**src/rtl/ej4.sv**
```systemverilog
// ej4 -- registered evaluation of three fixed 4-input Boolean functions.
//
// Every rising clk edge samples the minterm index {A,B,C,D} and loads:
//   f/fb : F = B XNOR D            (minterms 0,2,5,7,8,10,13,15) and complement
//   g/gb : G = AB + BC + CD        (minterms 3,6,7,11,12,13,14,15) and complement
//   h/hb : H = A ^ B ^ C ^ D       (minterms 1,2,4,7,8,11,13,14) and complement
// A synchronous active-high reset forces f,g,h to 0 and fb,gb,hb to 1.
// Latency is one cycle, and every output comes straight from a flip-flop.
//
// Ports:
//   clk        in   single clock, rising edge
//   reset      in   synchronous, active-high
//   A,B,C,D    in   function variables, A is the MSB of the minterm index
//   f,g,h      out  registered F,G,H
//   fb,gb,hb   out  registered complements of F,G,H
module ej4 (
  input  logic clk,
  input  logic reset,
  input  logic A,
  input  logic B,
  input  logic C,
  input  logic D,
  output logic f,
  output logic g,
  output logic h,
  output logic fb,
  output logic gb,
  output logic hb
);

  logic f_q, g_q, h_q;
  logic fb_q, gb_q, hb_q;
  logic f_d, g_d, h_d;

  always_comb begin
    f_d = ~(B ^ D);
    g_d = (A & B) | (B & C) | (C & D);
    h_d = A ^ B ^ C ^ D;
  end

  // The complement flops have their own registers, which are loaded with the
  // inverted next-state values. This keeps the complement invariant exact on
  // every edge, including the reset edge.
  always_ff @(posedge clk) begin
    if (reset) begin
      f_q  <= 1'b0;
      g_q  <= 1'b0;
      h_q  <= 1'b0;
      fb_q <= 1'b1;
      gb_q <= 1'b1;
      hb_q <= 1'b1;
    end else begin
      f_q  <= f_d;
      g_q  <= g_d;
      h_q  <= h_d;
      fb_q <= ~f_d;
      gb_q <= ~g_d;
      hb_q <= ~h_d;
    end
  end

  assign f  = f_q;
  assign g  = g_q;
  assign h  = h_q;
  assign fb = fb_q;
  assign gb = gb_q;
  assign hb = hb_q;

endmodule

```
**config.mk**
```make
export PLATFORM = asap7
export DESIGN_NAME = ej4
export DESIGN_NICKNAME = d
export VERILOG_FILES = /design/src/rtl/ej4.sv
export SDC_FILE = /design/constraint.sdc
export NUM_CORES = 1
export LEC_CHECK = 0
export BUFFER_PORTS_ARGS = -buffer_cell BUFx2_ASAP7_75t_R
export CORE_AREA = 1 1 5.1 5.3
export CORNER = BC
export CTS_CLUSTER_SIZE = 40
export DETAILED_ROUTE_END_ITERATION = 6
export DIE_AREA = 0 0 6.1 6.3
export PLACE_DENSITY = 0.51
export SYNTH_ARGS = -nofsm -noshare
export SYNTH_HDL_FRONTEND = slang
export SYNTH_SLANG_ARGS = --single-unit
```
**constraint.sdc**
```tcl
# times in ps, capacitances in fF
create_clock -name clk -period 160 [get_ports clk]
set_clock_uncertainty 20 [all_clocks]
set_input_delay 8 -clock clk [delete_from_list [all_inputs] [get_ports clk]]
set_output_delay 8 -clock clk [all_outputs]
set_load 0.5 [all_outputs]
```
* Word level (Yosys, flattened, before mapping)
Cells that the tools add are included. Widths: inputs -> output; s select.
Storage, ports and cells: register bits 6, bits of input ports 6, output and inout bits 6, word-level logic and storage cells 18
Operators by class: bitwise gates (word level) 12
Operators with widths (number):
- $xor 1x1->1 | 4
- $and 1x1->1 | 3
- $not 1->1 | 3
- $or 1x1->1 | 2

* Logic depth before layout (Yosys ltp)
Gate-level depths: netlist of run 1.
depth in word-level cells 4, depth in mapped cells 3, gate-level depth less buffers 3

* Least setup slack after synthesis of run 1
Ideal clock, no wire load.
path type in2reg, start point input D, end point register hb_q, in the netlist hb, setup time 15.0 ps, arrival time 59.9 ps, required time 125.0 ps, path slack 65.1 ps, cell stages on the path 3, buffers on the path 0, path through XOR2x1 > XNOR2x1 > OR2x2
Between the ends: word-level cells in the longest chain between the ends 2
Ends and longest elaborated chain:
- start, declared | RTL line 22 | input logic D,
- $xor 1x1->1 | RTL line 38 | h_d = A ^ B ^ C ^ D;
- $not 1->1 | RTL line 58 | hb_q <= ~h_d;
- end signal, assigned | RTL line 58
- end, declared | RTL line 32 | logic fb_q, gb_q, hb_q;
Every way passes these cells. A chain may end at the register's enable or synchronous reset.

* Final worst setup path of run 1
start point input A, end point register h_q, in the netlist h
Between the ends: word-level cells in the longest chain between the ends 3
Ends and longest elaborated chain:
- start, declared | RTL line 19 | input logic A,
- $xor 1x1->1 (3 in a row) | RTL line 38
- end signal, assigned | RTL line 48 | h_q <= 1'b0;
- end signal, assigned | RTL line 55 | h_q <= h_d;
- end, declared | RTL line 31 | logic f_q, g_q, h_q;
Every way passes these cells.

==> results of run 1 <==
-- kinds of logic after synthesis --
logic type / Yosys count / share of synthesized area, %
AO/OA/AOI/OAI: 2 / 6.67
XOR/XNOR: 3 / 16.0
buffers and inverters: 7 / 9.78
flip-flops: 6 / 53.3
AND/OR/NAND/NOR: 5 / 14.2
-- metrics by stage --
step                worst slack [ps]  cell area (um2)  util [%]
floorplan                       65.1             3.28         -
global placement                46.6             4.96      30.2
detailed placement              46.8             4.96      30.2
CTS                             31.4             6.20      37.8
global route                    29.2             6.20      37.8
finish                          30.1             6.20      37.8
-- registers in the layout, summed over array words and instances (netlist names) --
name / flops
g: 1
f: 1
hb: 1
gb: 1
fb: 1
h: 1
-- per-layer routing --
layer  vias to the layer above  global-route usage (%)
M4                           5                    2.41
M3                          16                    3.01
M7                           -                       0
M6                           0                       0
M1                         116                       -
M5                           0                    2.94
M2                          97                    2.67
-- power by group through the flow --
stage	Combinational (W)	Clock, W	Sequential [W]
after detailed placement	0.0000266	0	0.0000661
after global routing	0.0000392	0.0000480	0.0000649
final	0.0000371	0.0000435	0.0000649
after CTS	0.0000373	0.0000441	0.0000649
after global placement	0.0000266	0	0.0000662
after floorplan	0.0000151	0	0.0000661
-- worst paths after layout --
kind / start / to / slack, ps / depth (start not counted)
worst max-delay path: A / h / 30 / 9
worst min-delay path: C / g / 5 / 5
-- placed cells by master, fill, tap and decap left out, types with 2 or more instances in the layout --
cell type,instances
BUFx2_ASAP7_75t_R,28
INVx1_ASAP7_75t_R,6
DFFHQNx1_ASAP7_75t_R,6
XOR2x1_ASAP7_75t_R,2
NOR2x1_ASAP7_75t_R,2
OR2x2_ASAP7_75t_R,2
-- area by class of cell --
type | instances | area, um2 | area share (%)
multi-input cells | 10 | 1.21 | 19.5
inverters | 7 | 0.321 | 5.18
well taps | 30 | 0.875 | 14.1
repair buffers | 25 | 1.82 | 29.4
clock buffers | 3 | 0.219 | 3.53
flip-flops and latches | 6 | 1.75 | 28.2
-- critical path, stage by stage --
cell	delay (ps)
BUFx2_ASAP7_75t_R	11
BUFx2_ASAP7_75t_R	13
BUFx2_ASAP7_75t_R	14
XOR2x1_ASAP7_75t_R	16
BUFx2_ASAP7_75t_R	15
XNOR2x1_ASAP7_75t_R	14
BUFx2_ASAP7_75t_R	15
NOR2x1_ASAP7_75t_R	6
BUFx2_ASAP7_75t_R	13
-- Yosys cell counts, drive strengths merged --
library cell / count / area, um2
INV: 7 / 0.321
DFFHQN: 6 / 1.75
OR2: 3 / 0.292
NOR2: 2 / 0.175
XOR2: 2 / 0.350
AOI21: 1 / 0.117
OA21: 1 / 0.102
XNOR2: 1 / 0.175
==> results.md, run 1 <==
- The non-filler instance count after layout is 81.
- The cell at the root of the clock tree is BUFx2_ASAP7_75t_R.
- The routed length on M2 is 11 um.
- The maximum net fanout on the critical path is 2.
- The via density per instance is 2.89.
- The combined area of all synthesized cells is 3.28 um2.
- After detailed routing, the average wire length per cell comes to 0.568 um.
- The total I/O pin count is 12.
- Entering global routing, the biggest net connects 5 pins.
- The pre-antenna-repair detailed-routing pass consisted of 2 iterations.
- Routed signal wires occupy layers up through M5.
- The number of global-route vias before repair is 269.
- The number of filler instances in the final layout is 86.
- Of the cells placed in the final design, the portion with a size suffix greater than 1 is 64.7%.
- For this run, the number of Yosys warnings is 1.
- The cell count after synthesis came out at 23.
- The number of H-tree levels is 1.
- The final global-route overflow total is 0.
- The number of placement rows is 15.
- After detailed routing, the number of remaining DRC violations is 0.
- Once detailed placement completed, the half-perimeter wirelength came to 37.2 um.
- The required time of the critical path is 156 ps.
- The fmax is 7700 MHz.
- The starting DRC count in detailed routing is 6.
- The total area inside the core boundary comes to 16.4 um2.
- In this run the tightest slew margin relative to its limit is 93.9%.
- The length of routed M4 wiring is 12 um.
- In this run the static leakage power is 3.41 nW.
- The share of total power in combinational logic is 25.5%.
- The time the final worst path needs with I/O delays and setup is 130 ps.
- The worst min-delay path category is primary input to flop.
- Setup repair after global routing left no endpoint under its margin.
- The category of the critical setup timing path is primary input to flop.
- The die span in x is 6.10 um.
- In this run the power spent charging and discharging nets is 0.0000334 W.
- Sequential elements use 53.3% of the synthesized area.
- Summing internal, switching and leakage power gives 0.000145 W.
- The share of total power dissipated in sequential elements is 44.6%.
- The post-route worst hold slack is 4.50 ps.
- The maximum vdd ir drop is 4010 uV.
- In this run the power density over the cells is 23500 mW/mm2.
- The clock network burns 29.9% of the power.
- When the netlist entered floorplanning its net count stood at 29.
- At the end of the flow, the number of nets in the layout was 59.
- The maximum clock insertion buffer count is 2.
- The first global-routing pass estimated 94 um of wire.
- For this configuration, the core starts out at a cell density of 20.0%.
- The count of nets left with antenna violations once routing finished came out at 0.
- The die covers 38.4 um2.
- The flow ran to the end, and the final reports show no timing, DRC or antenna violations.
- After clock tree synthesis, the repair step resized 0 gates.
- The number of buffers added by the clock tree synthesis step is 3.
- The number of pins exceeding their max-slew limit in the final report is 0.
- The post-CTS setup-driven buffer insertion count is 0.
- The actual slew at the worst max-slew pin is 19.4 ps.
- The fraction of power spent switching nets is 22.9%.
- The clock sink count is 6.
- The hold violation count in the final report is 0.
- The total M3 wirelength after detailed routing is 17 um.
- The number of hold buffers added after cts is 14.
- The max-capacitance violation count is 0.
- Synthesis instantiated 10 different standard cells from the library.
- For this block, the routed nets add up to 46 um of wire.
- The internal power contribution is 0.000112 W.
- Global routing used 2.14% of the available tracks across all layers.
- The total setup violations reported at the end of the flow is 0.
- The kind of launch point of the worst setup path is a primary input.
- The post-synthesis sequential element count is 6.
- The count of buffers added on input and output ports is 11.
- The number of cells in the design after placement is 64.
- TritonCTS built the clock tree.
- The worst setup path is captured at a flop.
- The routed layout has 234 vias.
- The repair_antennas step left the layout with diodes totalling 0.
- The final weighted congestion in routability-driven placement is 0.470.
- After routing, the total negative slack on setup checks comes to 0 ps.
- The die is 6.30 um tall.
- Clock-pin slew was measured on the worst setup and hold paths at 9 ps.
- The post-route clock period utilization is 81.2%.
- The synthesis-to-layout area growth is 88.9%.
- Each instance of the synthesized netlist takes up on average 0.143 um2.
- For the worst setup path, the data arrival time is 126 ps.
Note: power is estimated with default switching activity, not from simulation.
==> inputs of run 2 (changes only) <==
==> constraint.sdc (replaced) <==
# times in ps, capacitances in fF
create_clock -name clk -period 120 [get_ports clk]
set_clock_uncertainty 20 [all_clocks]
set_input_delay 6 -clock clk [delete_from_list [all_inputs] [get_ports clk]]
set_output_delay 6 -clock clk [all_outputs]
set_load 0.5 [all_outputs]
==> run 2 against run 1 <==
  * Clock-buffer cell count is the same
  * Largest cell class is now sequential cells
  * Via count is 5.1% lower
  * Critical path type unchanged
  * Flip-flop and latch count unchanged
  * Hold slack improved by 0.28 ps
  * Design area decreased by 3.5%
  * Largest power group unchanged
  * Worst setup slack worse by 17 ps
  * Global-route usage is essentially flat
  * Sequential power is 33% higher
  * Sequential share of layout area rose by 1.0 points
==> results.md, run 2 (synthesis results as in run 1) <==
- The die span in x is 6.10 um (unchanged).
- The relative max-transition margin was 93.9% (about the same).
- The number of vias after detailed routing was 222 (-5.1%).
- The global-route track usage on M2 is 2.68% (+0.0055 points).
- The total I/O pin count came to 12 (unchanged).
- The M3 track demand over resource in global routing is 3.25% (+0.24 points).
- The final global-route overflow total came to 0 (unchanged).
- The leakage dissipation is 3.26 nW (-4.4%).
- Traced cell by cell, the critical path runs through BUFx2, BUFx2, XOR2x1, XNOR2x1, BUFx2, NOR2x1, BUFx2.
- The final setup TNS was 0 ps (unchanged).
- The sum of buffers and inverters on the critical path is 4 (-2).
- Among all stages on the critical path, the largest delay is contributed by XOR2x1_ASAP7_75t_R.
- The non-filler instance count after layout came to 78 (-3.7%).
- The required time of the critical path is 117 ps (-39 ps).
- The worst min-delay path category is primary input to flop.
- The number of iterations in the first detailed-routing pass is 2 (unchanged).
- The clock sink count is 6 (unchanged).
- The power density over the cells is 32000 mW/mm2 (+36%).
- The share of final-layout standard cells stronger than drive strength 1 is 62.5% (-2.2 points).
- The delay of the slowest critical-path stage is 20 ps (+3 ps).
- The vertical die dimension is 6.30 um (unchanged).
- The timing endpoint of the critical path is h.
- The first-pass GRT wire length is 94 um (unchanged).
- The critical path arrival is 104 ps (-22 ps).
- Broken down by cell family, the worst path's largest delay share belongs to buffers and inverters.
- The flow ran to the end, and the final reports show no timing, DRC or antenna violations.
- The post-CTS setup-driven buffer insertion count was 0 (unchanged).
- The largest net degree at the start of global routing is 6 (+1).
- The HPWL after detailed placement is 37.4 um (+0.54%).
- Setup repair after global routing left no endpoint under its margin.
- The global routing M4 resource utilization is 2.06% (-0.34 points).
- The library cell used most frequently in the layout, excluding fill and tap cells, is BUFx2_ASAP7_75t_R.
- The cell that appears most often on the critical path is BUFx2_ASAP7_75t_R.
- The maximum net fanout on the critical path is 3 (+1).
- The floorplan die area is 38.4 um2 (unchanged).
- The most used routing layer in global routing is M3.
- The number of cells in the design after placement was 64 (unchanged).
- In the layout the commonest cells are BUFx2_ASAP7_75t_R, INVx1_ASAP7_75t_R, DFFHQNx1_ASAP7_75t_R.
- The total setup violations reported at the end of the flow is 0 (unchanged).
- The CTS tree is done.
- The total power draw is 0.000191 W (+32%).
- The actual slew at the worst max-slew pin is 19.4 ps (-0.00894 ps).
- The hold violation count in the final report was 0 (unchanged).
- The kind of capture point of the worst setup path is a flop.
- The number of global-route vias before repair is 252 (-6.3%).
- The final weighted congestion in routability-driven placement is 0.466 (-0.72%).
- The starting DRC count in detailed routing is 2 (-4).
- The via density per instance is 2.85 (-1.5%).
- The total routing usage reported by global routing is 2.14% (about the same).
- The initial core utilization was 20.0% (unchanged).
- The number of placement rows was 15 (unchanged).
- The detail-routed net length per standard cell is 0.603 um (+6.1%).
- The synthesis-to-layout area growth is 82.3%.
- The category of the critical setup timing path is primary input to flop.
- The kind of launch point of the worst setup path is a primary input.
- The placeable core area came to 16.4 um2 (unchanged).
- The number of pins exceeding their max-slew limit in the final report is 0 (unchanged).
- The number of antenna-violating nets in the routed design came to 0 (unchanged).
- The clock transition time at the flip-flop clock pins of the worst setup and hold paths is 9 ps (about the same).
- In the finished design, the share of the clock period the worst path needs comes to 89.3%.
- The launch point of the critical path is C.
- The count of antenna diodes in the layout is 0 (unchanged).
- The number of H-tree levels was 1 (unchanged).
- The post-route DRC violation count is 0 (unchanged).
- The net count reported at finish came to 56 (-5.1%).
- The max-capacitance violation count came to 0 (unchanged).
- CTS placed an instance of BUFx2_ASAP7_75t_R at the clock tree root.
- The logic depth of the worst setup path including buffers is 7 (-2).
- The detailed-route wire length was 47 um (+2.2%).
- The fmax is 9330 MHz.
- The maximum clock insertion buffer count is 2 (unchanged).
- The number of buffers added by the clock tree synthesis step is 3 (unchanged).
- The maximum vdd ir drop was 5450 uV (+36%).
- The time the final worst path needs with I/O delays and setup is 107 ps.
- The count of input and output buffers is 11 (unchanged).
run 2: worst min-delay path by stage:
stage,start,to,slack [ps],cells past startpoint
finish,reset,gb,5,4
global route,reset,gb,5,4
CTS,reset,gb,4,4
detailed placement,reset,h,0.4,2
global placement,reset,g,0.8,2
floorplan,reset,g,-18,1
run 2: through the flow:
step	setup WS, ps	utilization, %	hold WS [ps]	cell area, um2
floorplan	27.1	-	-17.6	3.28
global placement	8.75	30.2	0.753	4.96
detailed placement	8.55	30.2	0.427	4.96
CTS	13.8	36.4	4.17	5.98
global route	10.9	36.4	4.53	5.98
finish	12.9	36.4	4.78	5.98
run 2: metal layers:
metal | vias up | wire (um)
M7 | - | 0
M6 | 0 | 0
M5 | 0 | 4
M4 | 4 | 12
M3 | 15 | 18
M2 | 92 | 11
M1 | 111 | -
run 2: repair_timing:
| item | CTS | global route |
|---|---|---|
| resized for setup | 0 | 0 |
| endpoints found under the hold margin | 6 | 0 |
| hold buffers | 11 | 0 |
run 2: cell type report:
| type | instances | area (um2) |
|---|---|---|
| clock buffers | 3 | 0.219 |
| fillers | 92 | 10.4 |
| inverters | 7 | 0.321 |
| multi-input cells | 10 | 1.21 |
| flip-flops and latches | 6 | 1.75 |
| well taps | 30 | 0.875 |
| repair buffers | 22 | 1.60 |
run 2: report_power, final:
| group | switching [W] | total, W | internal (W) |
|---|---|---|---|
| clock network | 0.0000252 | 0.0000583 | 0.0000331 |
| registers | 0.00000187 | 0.0000866 | 0.0000847 |
| logic | 0.0000174 | 0.0000466 | 0.0000293 |
